### config.mk
export PLATFORM = ihp-sg13g2
export DESIGN_NAME = dac_start_sequencer
export DESIGN_NICKNAME = d
export VERILOG_FILES = /design/src/rtl/dac_start_sequencer.sv
export SDC_FILE = /design/constraint.sdc
export NUM_CORES = 1
export LEC_CHECK = 0
export ABC_AREA = 0
export BUFFER_PORTS_ARGS = -buffer_cell sg13g2_buf_1
export CORE_UTILIZATION = 40
export CTS_CLUSTER_DIAMETER = 200
export DETAILED_ROUTE_END_ITERATION = 10
export HOLD_SLACK_MARGIN = 0.05
export PLACE_DENSITY = 0.66
export SLEW_MARGIN = 20
export SYNTH_ARGS = -nofsm -noshare
export SYNTH_HDL_FRONTEND = slang
export SYNTH_SLANG_ARGS = --single-unit
### constraint.sdc
create_clock -name user_clk -period 1.4 [get_ports user_clk]
set_input_delay 0.14 -clock user_clk [delete_from_list [all_inputs] [get_ports user_clk]]
set_output_delay 0.14 -clock user_clk [all_outputs]
set_load 0.005 [all_outputs]
### src/rtl/dac_start_sequencer.sv
// DAC bring-up sequencer: reset pulse, lock wait, settle, sync, run.
// Lives entirely in user_clk; dac_locked is resynchronised on entry.
module dac_start_sequencer #(
  parameter int unsigned RST_CYCLES   = 16,
  parameter int unsigned LOCK_TIMEOUT = 65535
) (
  input  logic        user_clk,
  input  logic        user_rst,
  input  logic [31:0] cmd_word,
  input  logic        dac_locked,
  output logic        dac_rst,
  output logic        dac_sync,
  output logic        dac_en,
  output logic [31:0] status
);

  typedef enum logic [2:0] {
    S_IDLE      = 3'd0,
    S_RESET     = 3'd1,
    S_WAIT_LOCK = 3'd2,
    S_SETTLE    = 3'd3,
    S_SYNC      = 3'd4,
    S_RUN       = 3'd5,
    S_FAULT     = 3'd6
  } state_t;

  localparam logic [19:0] C_RST_LOAD  = 20'(RST_CYCLES - 1);
  localparam logic [19:0] C_LOCK_LOAD = 20'(LOCK_TIMEOUT - 1);

  localparam logic [1:0] F_NONE     = 2'b00;
  localparam logic [1:0] F_TIMEOUT  = 2'b01;
  localparam logic [1:0] F_LOCKLOSS = 2'b10;

  state_t      r_state;
  state_t      w_nxt;
  logic [19:0] r_cnt;
  logic [19:0] w_cnt_nxt;
  logic [1:0]  r_fault;
  logic [1:0]  w_fault_nxt;
  logic [7:0]  r_start_cnt;
  logic        r_lock_m;
  logic        r_lock_s;
  logic [1:0]  r_cmd_q;
  logic        r_dac_rst;
  logic        r_dac_sync;
  logic        r_dac_en;
  logic        w_start_e;
  logic        w_stop_e;
  logic        w_sync_done;
  logic        w_cnt_zero;
  logic        w_unused;

  // Command bits outside start/stop/settle carry no meaning here.
  assign w_unused = ^{cmd_word[31:24], cmd_word[7:2]};

  assign w_start_e   = cmd_word[0] & ~r_cmd_q[0];
  assign w_stop_e    = cmd_word[1] & ~r_cmd_q[1];
  assign w_cnt_zero  = (r_cnt == 20'd0);
  assign w_sync_done = (r_state == S_SYNC) && (w_nxt == S_RUN);

  // Two-flop synchroniser for the asynchronous lock indication.
  always_ff @(posedge user_clk or posedge user_rst) begin
    if (user_rst) begin
      r_lock_m <= 1'b0;
      r_lock_s <= 1'b0;
    end else begin
      r_lock_m <= dac_locked;
      r_lock_s <= r_lock_m;
    end
  end

  // Previous start/stop levels, so only rising edges act as commands.
  always_ff @(posedge user_clk or posedge user_rst) begin
    if (user_rst) begin
      r_cmd_q <= 2'b00;
    end else begin
      r_cmd_q <= cmd_word[1:0];
    end
  end

  // Next-state, counter and fault decode; a stop edge beats everything.
  always_comb begin
    w_nxt       = r_state;
    w_cnt_nxt   = r_cnt;
    w_fault_nxt = r_fault;
    if (w_stop_e) begin
      w_nxt       = S_IDLE;
      w_fault_nxt = F_NONE;
    end else begin
      unique case (r_state)
        S_IDLE: begin
          if (w_start_e) begin
            w_nxt     = S_RESET;
            w_cnt_nxt = C_RST_LOAD;
          end
        end
        S_RESET: begin
          if (w_cnt_zero) begin
            w_nxt     = S_WAIT_LOCK;
            w_cnt_nxt = C_LOCK_LOAD;
          end else begin
            w_cnt_nxt = r_cnt - 20'd1;
          end
        end
        S_WAIT_LOCK: begin
          if (r_lock_s) begin
            w_nxt     = S_SETTLE;
            w_cnt_nxt = {4'h0, cmd_word[23:8]};
          end else if (w_cnt_zero) begin
            w_nxt       = S_FAULT;
            w_fault_nxt = F_TIMEOUT;
          end else begin
            w_cnt_nxt = r_cnt - 20'd1;
          end
        end
        S_SETTLE: begin
          if (!r_lock_s) begin
            w_nxt       = S_FAULT;
            w_fault_nxt = F_LOCKLOSS;
          end else if (w_cnt_zero) begin
            w_nxt = S_SYNC;
          end else begin
            w_cnt_nxt = r_cnt - 20'd1;
          end
        end
        S_SYNC: begin
          w_nxt = S_RUN;
        end
        S_RUN: begin
          if (!r_lock_s) begin
            w_nxt       = S_FAULT;
            w_fault_nxt = F_LOCKLOSS;
          end
        end
        S_FAULT: begin
          w_nxt = S_FAULT;
        end
        default: begin
          w_nxt       = S_IDLE;
          w_fault_nxt = F_NONE;
        end
      endcase
    end
  end

  // State register with outputs decoded from the next state.
  always_ff @(posedge user_clk or posedge user_rst) begin
    if (user_rst) begin
      r_state    <= S_IDLE;
      r_cnt      <= 20'd0;
      r_fault    <= F_NONE;
      r_dac_rst  <= 1'b0;
      r_dac_sync <= 1'b0;
      r_dac_en   <= 1'b0;
    end else begin
      r_state    <= w_nxt;
      r_cnt      <= w_cnt_nxt;
      r_fault    <= w_fault_nxt;
      r_dac_rst  <= (w_nxt == S_RESET);
      r_dac_sync <= (w_nxt == S_SYNC);
      r_dac_en   <= (w_nxt == S_RUN);
    end
  end

  // Count completed bring-ups; wraps naturally at 8 bits.
  always_ff @(posedge user_clk or posedge user_rst) begin
    if (user_rst) begin
      r_start_cnt <= 8'd0;
    end else if (w_sync_done) begin
      r_start_cnt <= r_start_cnt + 8'd1;
    end
  end

  assign dac_rst  = r_dac_rst;
  assign dac_sync = r_dac_sync;
  assign dac_en   = r_dac_en;
  assign status   = {16'h0000, r_start_cnt, 3'b000, r_fault, r_state};

endmodule

======== After elaboration in Yosys (flattened, before gate mapping) ========
Cells that the tools add are included.
storage, ports and cells
  bits in registers ....................... 40
  logic and storage cells ................. 60
  output and inout port bits .............. 35
cells by class
  $add $sub $neg .......................... 2
  equal/unequal tests ..................... 15
  reduce and logical (&&, ||, !) cells .... 8
  bitwise logic cells ..................... 5
  mux-type cells .......................... 20
operators with widths
  operator                                                                  count
  20-bit two-way mux                                                        5
  20-bit one-hot mux with 4 select lines                                    1
  3-bit two-way mux                                                         8
  3-bit one-hot mux with 7 select lines                                     1
  20-bit zero test                                                          1
  20-bit by 1-bit subtractor with 20-bit output (second input constant)     1
  3-bit == test (second input constant)                                     5
  8-bit by 1-bit adder with 8-bit output (second input constant)            1
  2-bit two-way mux                                                         4
  4-bit AND reduction                                                       2
  3-bit by 1-bit == test with 1-bit output (second input constant)          2
  3-bit by 2-bit == test with 1-bit output (second input constant)          2
  3-bit inequality test (second input constant)                             2
  2-bit one-hot mux with 3 select lines                                     1
  2-bit inequality test (second input constant)                             2
  4-bit nonzero test                                                        1
  4-bit OR reduction                                                        1
  3-bit zero test                                                           1
  3-bit by 2-bit inequality test with 1-bit output (second input constant)  1
  1-bit inverter                                                            3
  1-bit AND                                                                 2
  2-bit by 1-bit inequality test with 1-bit output (second input constant)  1
  2-bit OR reduction                                                        1
  1-bit logical AND                                                         1

======== Logic depth before layout (Yosys ltp) ========
Gate-level depths: netlist of the first run.
  depth in word-level cells ............... 7
  gate-level depth with buffers ........... 8

======== Worst setup path before layout of the first run ========
No wires, ideal clock.
  kind .................................... reg-to-reg
  start point ............................. reg r_state[2]
  end point ............................... reg r_start_cnt[7]
  clock period less this slack ............ 1183 ps
  buffers on the path ..................... 0
  data arrival time ....................... 1060 ps
  library setup time ...................... 122 ps
  stages on the path, launching flop included .. 6
  path slack .............................. 217 ps
  cells stage by stage .................... dfrbpq_1 inv_2 nor4_1 and4_1 nand4_1 xnor2_1
on the way
  cells in the longest elaborated chain, start to end .. 6
  elaborated cells on any way between the ends .. 18
ends and longest elaborated chain
  what                                   RTL line  RTL
  start, declared                        34        state_t r_state;
  start signal, assigned                 156       r_state <= w_nxt;
  3-bit two-way mux (on tied branches)   120, 109
  3-bit two-way mux (on tied branches)   117, 106
  3-bit one-hot mux with 7 select lines  90        unique case (r_state)
  3-bit two-way mux                      86        if (w_stop_e) begin
  3-bit == test                          59        assign w_sync_done = (r_state == S_SYNC) && (w_nxt == S_RUN);
  1-bit logical AND *                    59
  end signal, assigned                   170       r_start_cnt <= r_start_cnt + 8'd1;
  end, declared                          40        logic [7:0] r_start_cnt;
Mark *: on every way between the ends. The rest lies on a longest branch, timed or not.
A chain may end at the register's enable or synchronous reset.

======== Worst setup path after layout of the first run ========
  start point ............................. reg r_cnt[8]
  end point ............................... reg r_cnt[14]
on the way
  cells in the longest elaborated chain, start to end .. 4
  elaborated cells on any way between the ends .. 7
ends and longest elaborated chain
  what                                                                               RTL line  RTL
  start, declared                                                                    36        logic [19:0] r_cnt;
  start signal, assigned                                                             157       r_cnt <= w_cnt_nxt;
  20-bit by 1-bit subtractor with 20-bit output or 20-bit zero test (tied branches)  --
  20-bit two-way mux                                                                 109, 120
  20-bit two-way mux (on tied branches)                                              117, 106
  20-bit one-hot mux with 4 select lines *                                           90
Mark *: on every way between the ends. The rest lies on a longest branch, timed or not. The select of a mux whose other input is x is not followed.

==> results of run 1 <==
==> how the worst min path moves through the flow <==
stage	end	slack, ps	depth (start not counted)
global route	r_cnt[4]	100	3
floorplan	r_cmd_q[0]	170	0
global placement	r_lock_s	180	0
finish	r_cnt[4]	110	3
CTS	r_cnt[4]	100	3
detailed placement	r_lock_s	180	0
==> routing by layer <==
layer / part of all wire / vias up / GRT usage
Metal3: 0.45 / 74 / 0.108
Metal1: - / 1206 / -
Metal4: 0.040 / 0 / 0.000479
Metal5: 0 / - / 0
Metal2: 0.51 / 1080 / 0.172
==> kinds of logic (layout without fill, tap and decap cells) <==
logic type      Yosys count  in the layout  synth area share
buf+inv                  48            114            0.0773
other cells               1             19           0.00165
simple gates            130            130             0.297
mux                       3              3            0.0124
xor+xnor                  8              8            0.0265
flops                    40             40             0.447
compound gates           58             58             0.139
==> sequential cells by signal, indices dropped and copies added, names as in the netlist, 2 cells and up <==
| register | flops |
|---|---|
| r_fault | 2 |
| r_start_cnt | 8 |
| r_cmd_q | 2 |
| r_state | 3 |
| r_cnt | 20 |
==> repair_timing <==
action	4_1_cts	5_1_grt
setup buffers	0	2
hold endpoints to repair	3	0
hold buffers	3	0
endpoints found under the setup margin	0	7
==> report_power, final <==
group / switching, mW / internal (mW)
logic: 1.05 / 0.740
registers: 0.204 / 1.96
clock network: 0.258 / 0.236
==> worst min-delay path: cells and delay by family <==
family                 cells  cell delay, ps
AO/OA/AOI/OAI              2             110
buffers and inverters      1              50
==> cell usage in the layout (no fill, tap or decap) <==
master	instances
buf_8	2
inv_1	16
a21o_1	10
inv_2	1
or4_1	2
a21oi_1	12
xor2_1	2
nor2_2	1
or3_1	5
and3_1	3
nor3_2	2
nor2_1	15
and4_1	5
nand2b_1	5
nand3_1	22
buf_4	10
nand3b_1	2
nor4_2	3
a22oi_1	5
dfrbpq_1	40
nand2_1	18
buf_1	78
or2_1	2
buf_2	4
dlygate4sd3_1	3
nor3_1	6
mux2_1	3
and2_1	6
o21ai_1	24
xnor2_1	6
nand2_2	1
tielo	19
nor4_1	9
nand4_1	19
a221oi_1	7
nor2b_1	4
==> per-stage QoR <==
stage	utilization	setup slack, ps	cells	cell area, um^2
6_report	0.481	105	372	5120
5_1_grt	0.481	15.0	372	5120
4_1_cts	0.477	98.8	370	5070
3_5_place_dp	0.460	120	358	4890
3_3_place_gp	0.460	143	358	4890
2_1_floorplan	-	217	306	4520
==> area by class of cell <==
cell class / count / area, um^2 / share of cell area
flip-flops and latches: 40 / 1960 / 0.383
repair buffers: 88 / 713 / 0.139
clock buffers: 9 / 131 / 0.0255
multi-input cells: 199 / 2080 / 0.407
inverters: 17 / 94.3 / 0.0184
tie cells: 19 / 138 / 0.0270
==> results.md, run 1 <==
* Status: finished, final reports clean
* Final clock skew at 9.23 ps
* Relative slew margins at 0.893
* Pwr/cell area at 868 nW/um^2
* Final period util at 0.925
* Wire length on Metal2 at 4850 um
* RSZ-0062 raised after global routing: false
* DR WL/cell at 25.5 um
* Most frequent CP cell: nand4_1
* Detailed Place HPWL at 7610 um
* Final Hold Slack at 112 ps
* IO Port Bufs at 36
* Levels on crit path at 6
* Die X at 140 um
* Skew-Pair Late Insertion Delay at 230 ps
* Max Freq at 0.772 GHz
* DRT Pass-1 Iters at 4
* Antenna diodes at 0
* Flop2flop setup slack at 110 ps
* Post-synth cell types at 34
* Total CTS buffers at 9
* Slowest stage delay, CP at 250 ps
* Core area at 10600 um^2
* Worst R2R End: r_cnt[14]
* Final total power at 4.44 mW
* Post-synth top area share at 0.447
* Die height at 140 um
* Crit path to: r_cnt[14]
* Fillers at 657
* FF+latch count, synth at 40
* Tapcells at 0
* TritonCTS Sinks at 40
* Final wirelength at 9500 um
* Setup-failing EPs final at 0
* Crit-path slowest cell: nor4_2
* Class of the worst hold path: primary input to flop
* Root Buffer: buf_4
* Worst Path Required at 1510 ps
* Synth top cells by count: dfrbpq_1, o21ai_1, buf_1
* # nets final at 409
* Initial antenna violation count at 0
* WL Metal3 at 4260 um
* Crit Path Class: flop to flop
* Mapped Area at 4390 um^2
* Synth Instances at 288
* Warnings from Yosys at 1
* Post-detailed-route via-to-cell ratio at 6.34
* Predominant post-synthesis flop cell: dfrbpq_1
* GRT Overall Usage at 0.0681
* Max-Cap Viols at 0
* Io pins at 70
* Critical R2R Launch: r_cnt[8]
* Row Count at 27
* Layout cell share with drive strength beyond 1 at 0.0645
* CP startpoint: r_cnt[8]
* Drt drc at 0
* Top Family by Delay on Critical Path: simple AND/OR/NAND/NOR gates
* Count leader, synth: dfrbpq_1
* R2r worst-path depth at 6
* Grt total ovfl at 0
* Buf/Inv on CP at 1
* Fin. max-slew vios at 0
* Final Hold Fails at 0
* Initial Utilization at 0.413
* Resized cells post-CTS at 0
* Register area share after synthesis at 0.447
* ANT nets after route at 0
* Largest net degree at the start of global routing at 9
* Arrival time worst endpoint at 1400 ps
* Synth area leaders: dfrbpq_1, o21ai_1, nand4_1, nand3_1, buf_1
* Tmin final at 1290 ps
* TNS Setup at 0 ps
* Vias in the first global route at 2429
* WL Metal4 at 384 um
* Area grow syn2layout at 16.6%
* CTS tree: done
* RePlAce Congestion at 0.514
* Die area at 19500 um^2
* Leakage Power at 362 nW
* Critical Path Sink Type: flop
* Clk slew on worst S/H paths at 50 ps
* VDD IR-drop max at 6.68 mV
* Clk buf depth at 2
* H-tree levels at 3
* DR iter-0 viols at 192
* Max-fanout violation count at 0
* Area leader, netlist: dfrbpq_1
* Via Count at 2360
* Crit path max fanout at 5
* Syn_area_per_cell at 15.2 um^2
* Worst-Margin Slew at 269 ps
* Critical-path cell list: nor4_2 > and4_1 > nand3_1 > buf_1 > nand4_1 > nand4_1
* CP startpoint kind: flop
* First-pass GRT wire length at 15100 um
* Hold path start: cmd_word[12]
Note: power is estimated with default switching activity, not from simulation.
==> run 2, diff against run 1 <==
--- a/config.mk
+++ b/config.mk
@@ -7,11 +7,11 @@
 export LEC_CHECK = 0
 export ABC_AREA = 0
 export BUFFER_PORTS_ARGS = -buffer_cell sg13g2_buf_1
-export CORE_UTILIZATION = 40
+export CORE_UTILIZATION = 35
 export CTS_CLUSTER_DIAMETER = 200
 export DETAILED_ROUTE_END_ITERATION = 10
 export HOLD_SLACK_MARGIN = 0.05
-export PLACE_DENSITY = 0.66
+export PLACE_DENSITY = 0.69
 export SLEW_MARGIN = 20
 export SYNTH_ARGS = -nofsm -noshare
 export SYNTH_HDL_FRONTEND = slang
==> constraint.sdc (replaced) <==
create_clock -name user_clk -period 1.47 [get_ports user_clk]
set_input_delay 0.147 -clock user_clk [delete_from_list [all_inputs] [get_ports user_clk]]
set_output_delay 0.147 -clock user_clk [all_outputs]
set_load 0.005 [all_outputs]
==> run 2 against run 1 <==
Against the previous run:
- worst setup slack better by 12 ps
- largest cell class unchanged
- largest power group unchanged
- cell count down 2.7%
- clock power down 6.1%
- clock skew down 0.53 ps
- power down 6.4%
- count of clock-buffer cells in the layout unchanged
- register-to-register slack about the same
- critical path depth down 1
- non-clock buffer count down 10
- die area up 11%
==> results.md, run 2 (synthesis results as in run 1) <==
* IO Port Bufs at 36 (unchanged)
* Most frequent cells in the layout: buf_1, dfrbpq_1, o21ai_1, nand3_1 (unchanged)
* TNS Setup at 0 ps (unchanged)
* Slowest stage delay, CP at 310 ps (was 250 ps)
* Most common cell after layout, fill and taps aside: buf_1 (unchanged)
* Layout cell share with drive strength beyond 1 at 0.0580 (was 0.0645)
* Flop2flop setup slack at 120 ps (was 110 ps)
* Clk slew on worst S/H paths at 50 ps (about the same)
* Skew-Pair Late Insertion Delay at 230 ps (about the same)
* # nets final at 399 (was 409)
* TritonCTS Sinks at 40 (unchanged)
* Critical Path Sink Type: flop (unchanged)
* Post-detailed-route via-to-cell ratio at 6.41 (was 6.34)
* Via Count at 2321 (was 2360)
* CP startpoint kind: flop (unchanged)
* Dpl cells at 348 (was 358)
* Fin. max-slew vios at 0 (unchanged)
* DR iter-0 viols at 165 (was 192)
* Io pins at 70 (unchanged)
* Initial Utilization at 0.359 (was 0.413)
* Leakage Power at 464 nW (was 362 nW)
* First-pass GRT wire length at 14800 um (was 15100 um)
* Worst slack, placed at 132 ps (was 120 ps)
* RSZ-0062 raised after global routing: false (unchanged)
* CTS tree: done (unchanged)
* Largest net degree at the start of global routing at 9 (unchanged)
* RePlAce Congestion at 0.518 (was 0.514)
* WL Metal3 at 4110 um (was 4260 um)
* Top Family by Delay on Critical Path: simple AND/OR/NAND/NOR gates (unchanged)
* Vias in the first global route at 2359 (was 2429)
* Relative slew margins at 0.833 (was 0.893)
* H-tree levels at 3 (unchanged)
* Die X at 147 um (was 140 um)
* Wire length on Metal2 at 4640 um (was 4850 um)
* Status: finished, final reports clean (unchanged)
* Area grow syn2layout at 14.7% (was 16.6%)
* Core area at 12200 um^2 (was 10600 um^2)
* Die height at 147 um (was 140 um)
* Critical-path cell list: nor4_2 > nand4_1 > nor4_1 > o21ai_1 > nor2b_1 (was nor4_2 > and4_1 > nand3_1 > buf_1 > nand4_1 > nand4_1)
* Fillers at 778 (was 657)
* Crit path max fanout at 5 (unchanged)
* Tmin final at 1350 ps (was 1290 ps)
* Root Buffer: buf_4 (unchanged)
* Class of the worst hold path: primary input to flop (unchanged)
* DRT Pass-1 Iters at 5 (was 4)
* Worst-Margin Slew at 419 ps (was 269 ps)
* Final std cells w/o fill at 362 (was 372)
* Max-fanout violation count at 0 (unchanged)
* Total CTS buffers at 9 (unchanged)
* Final worst slack at 118 ps (was 105 ps)
* Arrival time worst endpoint at 1470 ps (was 1400 ps)
* Detailed Place HPWL at 7330 um (was 7610 um)
* Final period util at 0.920 (was 0.925)
* Grt total ovfl at 0 (unchanged)
* Largest Register: r_cnt (unchanged)
* Max Freq at 0.739 GHz (was 0.772 GHz)
* ANT nets after route at 0 (unchanged)
* Final clock skew at 8.70 ps (was 9.23 ps)
* VDD IR-drop max at 8.58 mV (was 6.68 mV)
* Buf/Inv on CP at 0 (was 1)
* Max-Cap Viols at 0 (unchanged)
* Row Count at 29 (was 27)
* WL Metal4 at 537 um (was 384 um)
* Setup-failing EPs final at 0 (unchanged)
* Max reg flops at 20 (unchanged)
* Clk buf depth at 2 (unchanged)
* Pwr/cell area at 827 nW/um^2 (was 868 nW/um^2)
* Initial antenna violation count at 0 (unchanged)
* Drt drc at 0 (unchanged)
* Die area at 21600 um^2 (was 19500 um^2)
* Final Hold Fails at 0 (unchanged)
* DR WL/cell at 25.8 um (was 25.5 um)
* GRT Overall Usage at 0.0601 (was 0.0681)
* Antenna diodes at 0 (unchanged)
* Worst Path Required at 1590 ps (was 1510 ps)
* Final wirelength at 9320 um (was 9500 um)
* Crit Path Class: flop to flop (unchanged)
* Crit-path slowest cell: nand4_1 (was nor4_2)
* Largest registers: r_cnt (20), r_start_cnt (8), r_state (3) (unchanged)
* Tapcells at 0 (unchanged)
-- run 2: changes by cell type in the layout (fill, tap and decap cells not counted), sizes merged --
cell / before / now
buf: 94 / 84
-- run 2: through the flow --
| stage | cell area, um^2 | hold WS (ps) | power (mW) | utilization |
|---|---|---|---|---|
| after floorplan | 4520 | 179 | 3.15 | - |
| after global placement | 4840 | 184 | 3.64 | 0.396 |
| after detailed placement | 4840 | 186 | 3.67 | 0.396 |
| after CTS | 5020 | 125 | 4.14 | 0.411 |
| after global routing | 5030 | 117 | 4.42 | 0.412 |
| final | 5030 | 136 | 4.16 | 0.412 |
-- run 2: what timing repair did --
item / CTS / global route
setup buffers: 0 / 2
hold buffers: 3 / 0
hold endpoints to repair: 3 / 0
setup endpoints to repair: 0 / 4
resized for setup: 0 / 1
-- run 2: worst paths after layout --
kind / startpoint / end / depth (start not counted)
max reg2reg: r_cnt[8] / r_fault[1] / 5
min in group asynchronous: user_rst / r_cnt[19] / 2
max: r_cnt[8] / r_fault[1] / 5
min: cmd_word[15] / r_cnt[7] / 3
min reg2reg: r_lock_m / r_lock_s / 0
max in group asynchronous: user_rst / r_cnt[12] / 3
-- run 2: routing by layer --
metal | share of wire | track usage | vias to the layer above
Metal5 | 0.0043 | 0 | -
Metal4 | 0.058 | 0.00408 | 2
Metal3 | 0.44 | 0.0948 | 84
Metal2 | 0.50 | 0.148 | 1047
Metal1 | - | - | 1188
-- run 2: power breakdown --
group	internal (mW)	switching, mW
Sequential	1.86	0.189
Clock	0.224	0.240
Combinational	0.671	0.973
-- run 2: cell type report --
type                            instances  area [um^2]  share of cell area
Inverter                               17         94.3              0.0187
Clock buffer                            9          131              0.0260
Sequential cell                        40         1960               0.389
Tie cell                               19          138              0.0274
Timing Repair Buffer                   78          630               0.125
Multi-Input combinational cell        199         2080               0.413
-- run 2: tightest hold or removal path, stage by stage --
cell	delay, ps
buf_1	50
nand2_1	40
nand3_1	70
==> run 3, diff against run 2 <==
--- a/config.mk
+++ b/config.mk
@@ -11,7 +11,7 @@
 export CTS_CLUSTER_DIAMETER = 200
 export DETAILED_ROUTE_END_ITERATION = 10
 export HOLD_SLACK_MARGIN = 0.05
-export PLACE_DENSITY = 0.69
+export PLACE_DENSITY = 0.58
 export SLEW_MARGIN = 20
 export SYNTH_ARGS = -nofsm -noshare
 export SYNTH_HDL_FRONTEND = slang
==> constraint.sdc (replaced) <==
create_clock -name user_clk -period 1.5 [get_ports user_clk]
set_input_delay 0.15 -clock user_clk [delete_from_list [all_inputs] [get_ports user_clk]]
set_output_delay 0.15 -clock user_clk [all_outputs]
set_load 0.005 [all_outputs]
==> run 3 against run 2 <==
Against the previous run:
- global-route usage is 0.17 points higher
- sequential cell count stayed put
- combinational power is 2% lower
- first-iteration DRC count is 24% higher
- hold slack worse by 19 ps
- sequential power hardly changed
==> results.md, run 3 (synthesis results as in run 1) <==
* Initial antenna violation count at 0 (unchanged)
* Die X at 147 um (unchanged)
* Switching Share at 0.340 (was 0.337)
* Leakage Power at 466 nW (was 464 nW)
* Largest Register: r_cnt (unchanged)
* Vias in the first global route at 2322 (was 2359)
* Setup repair bufs after CTS at 0 (unchanged)
* Max-fanout violation count at 0 (unchanged)
* Max Freq at 0.745 GHz
* RSZ-0062 raised after global routing: false (unchanged)
* Clock power frac at 0.112 (about the same)
* DRT Pass-1 Iters at 4 (was 5)
* TNS Setup at 0 ps (unchanged)
* Die area at 21600 um^2 (unchanged)
* Skew-Pair Late Insertion Delay at 230 ps (about the same)
* GRT Overall Usage at 0.0618 (was 0.0601)
* Critical Path Sink Type: flop (unchanged)
* RePlAce Congestion at 0.502 (was 0.518)
* Final std cells w/o fill at 366 (was 362)
* Clk slew on worst S/H paths at 40 ps (was 50 ps)
* R2r worst-path depth at 7 (was 5)
* Largest net degree at the start of global routing at 9 (unchanged)
* Antenna diodes at 0 (unchanged)
* Worst Path Required at 1610 ps (was 1590 ps)
* CTS tree: done (unchanged)
* Row Count at 29 (unchanged)
* CP startpoint: cmd_word[1] (was r_cnt[8])
* Hold path start: cmd_word[15] (unchanged)
* Pint at 2.69 mW (was 2.76 mW)
* Initial Utilization at 0.359 (unchanged)
* H-tree levels at 3 (unchanged)
* Fin. max-slew vios at 0 (unchanged)
* Status: finished, final reports clean (unchanged)
* Relative slew margins at 0.833 (about the same)
* Max-Cap Viols at 0 (unchanged)
* Sequential Power Share at 0.495 (was 0.493)
* Tmin final at 1340 ps
* P_sw at 1.39 mW (was 1.40 mW)
* Die height at 147 um (unchanged)
* First-pass GRT wire length at 15100 um (was 14800 um)
* Via Count at 2296 (was 2321)
* Most Used Layer, Global Route: Metal2 (unchanged)
* VDD IR-drop max at 7.37 mV (was 8.58 mV)
* Grt total ovfl at 0 (unchanged)
* Tapcells at 0 (unchanged)
* Most common cell after layout, fill and taps aside: buf_1 (unchanged)
* Arrival time worst endpoint at 1450 ps (was 1470 ps)
* Drt drc at 0 (unchanged)
* # nets final at 403 (was 399)
* Detailed Place HPWL at 7690 um (was 7330 um)
* Critical R2R Launch: r_cnt[8] (unchanged)
* Total CTS buffers at 9 (unchanged)
* Worst-Margin Slew at 419 ps (about the same)
* CP startpoint kind: primary input (was flop)
* Clk buf depth at 2 (unchanged)
* Metal3 Resource Use GR at 0.0974 (was 0.0948)
* Largest registers: r_cnt (20), r_start_cnt (8), r_state (3) (unchanged)
* Final clock skew at 4.26 ps (was 8.70 ps)
* Final worst slack at 158 ps (was 118 ps)
* Core area at 12200 um^2 (unchanged)
* DR WL/cell at 25.8 um (about the same)
* Hold Crit Depth at 3 (unchanged)
* Crit path max fanout at 6 (was 5)
* Crit Path Class: primary input to flop (was flop to flop)
* IO Port Bufs at 36 (unchanged)
* ANT nets after route at 0 (unchanged)
* Io pins at 70 (unchanged)
* Setup-failing EPs final at 0 (unchanged)
* Final wirelength at 9440 um (was 9320 um)
* Most frequent cells in the layout: buf_1, dfrbpq_1, o21ai_1, nand3_1 (unchanged)
* DR iter-0 viols at 205 (was 165)
* Gate power share at 0.392 (was 0.395)
* Final period util at 0.895
* Class of the worst hold path: primary input to flop (unchanged)
* Root Buffer: buf_4 (unchanged)
* Pwr/cell area at 809 nW/um^2 (was 827 nW/um^2)
* Metal4 usage at 0 (was 0.00408)
* Layout cell share with drive strength beyond 1 at 0.0574 (was 0.0580)
* Post-detailed-route via-to-cell ratio at 6.27 (was 6.41)
* Max reg flops at 20 (unchanged)
* Metal2 Resource Use GR at 0.157 (was 0.148)
* Area grow syn2layout at 14.7% (unchanged)
* Final Hold Fails at 0 (unchanged)
* TritonCTS Sinks at 40 (unchanged)
* Dpl cells at 354 (was 348)
* Worst slack, placed at 185 ps (was 132 ps)
-- run 3: worst max-delay path: stages --
cell and delay (ps):
dlygate4sd3_1 360, buf_1 80, nor2b_1 130, nor4_1 190, and4_1 280, nand4_1 150
xnor2_1 110
-- run 3: metal layers --
layer	vias to the layer above	wire, um
Metal5	-	0
Metal4	0	405
Metal3	60	4210
Metal2	1038	4820
Metal1	1198	-
-- run 3: power by group through the flow --
stage | sequential (mW) | clock [mW] | combinational [mW]
2_1_floorplan | 1.98 | 0 | 1.11
3_3_place_gp | 2.04 | 0 | 1.56
3_5_place_dp | 2.04 | 0 | 1.58
4_1_cts | 2.02 | 0.476 | 1.60
5_1_grt | 2.05 | 0.515 | 1.80
6_report | 2.02 | 0.458 | 1.60
-- run 3: cell type report --
class / instances / area (um^2)
fill: 772 / 7170
multi-input combinational: 199 / 2080
sequential: 40 / 1960
timing repair buffer: 82 / 630
tie: 19 / 138
clock buffer: 9 / 131
inverter: 17 / 94.3
-- run 3: timing repair --
action | CTS | global route
hold buffers | 3 | 0
gates resized for setup | 0 | 0
hold endpoints to repair | 3 | 0
setup endpoints to repair | 0 | 0
-- run 3: path summary, 6_finish.rpt --
path	slack [ps]	end
min	120	r_cnt[7]
max reg2reg	180	r_cnt[8]
max	160	r_start_cnt[7]
min reg2reg	190	r_lock_s
max in group asynchronous	840	r_lock_s
min in group asynchronous	240	r_state[1]
-- run 3: per-stage QoR --
stage	util	power [mW]	cell area (um^2)	hold slack, ps
2_1_floorplan	-	3.08	4520	182
3_3_place_gp	0.398	3.59	4850	184
3_5_place_dp	0.398	3.62	4850	184
4_1_cts	0.412	4.09	5030	104
5_1_grt	0.412	4.37	5030	115
6_report	0.412	4.07	5030	117
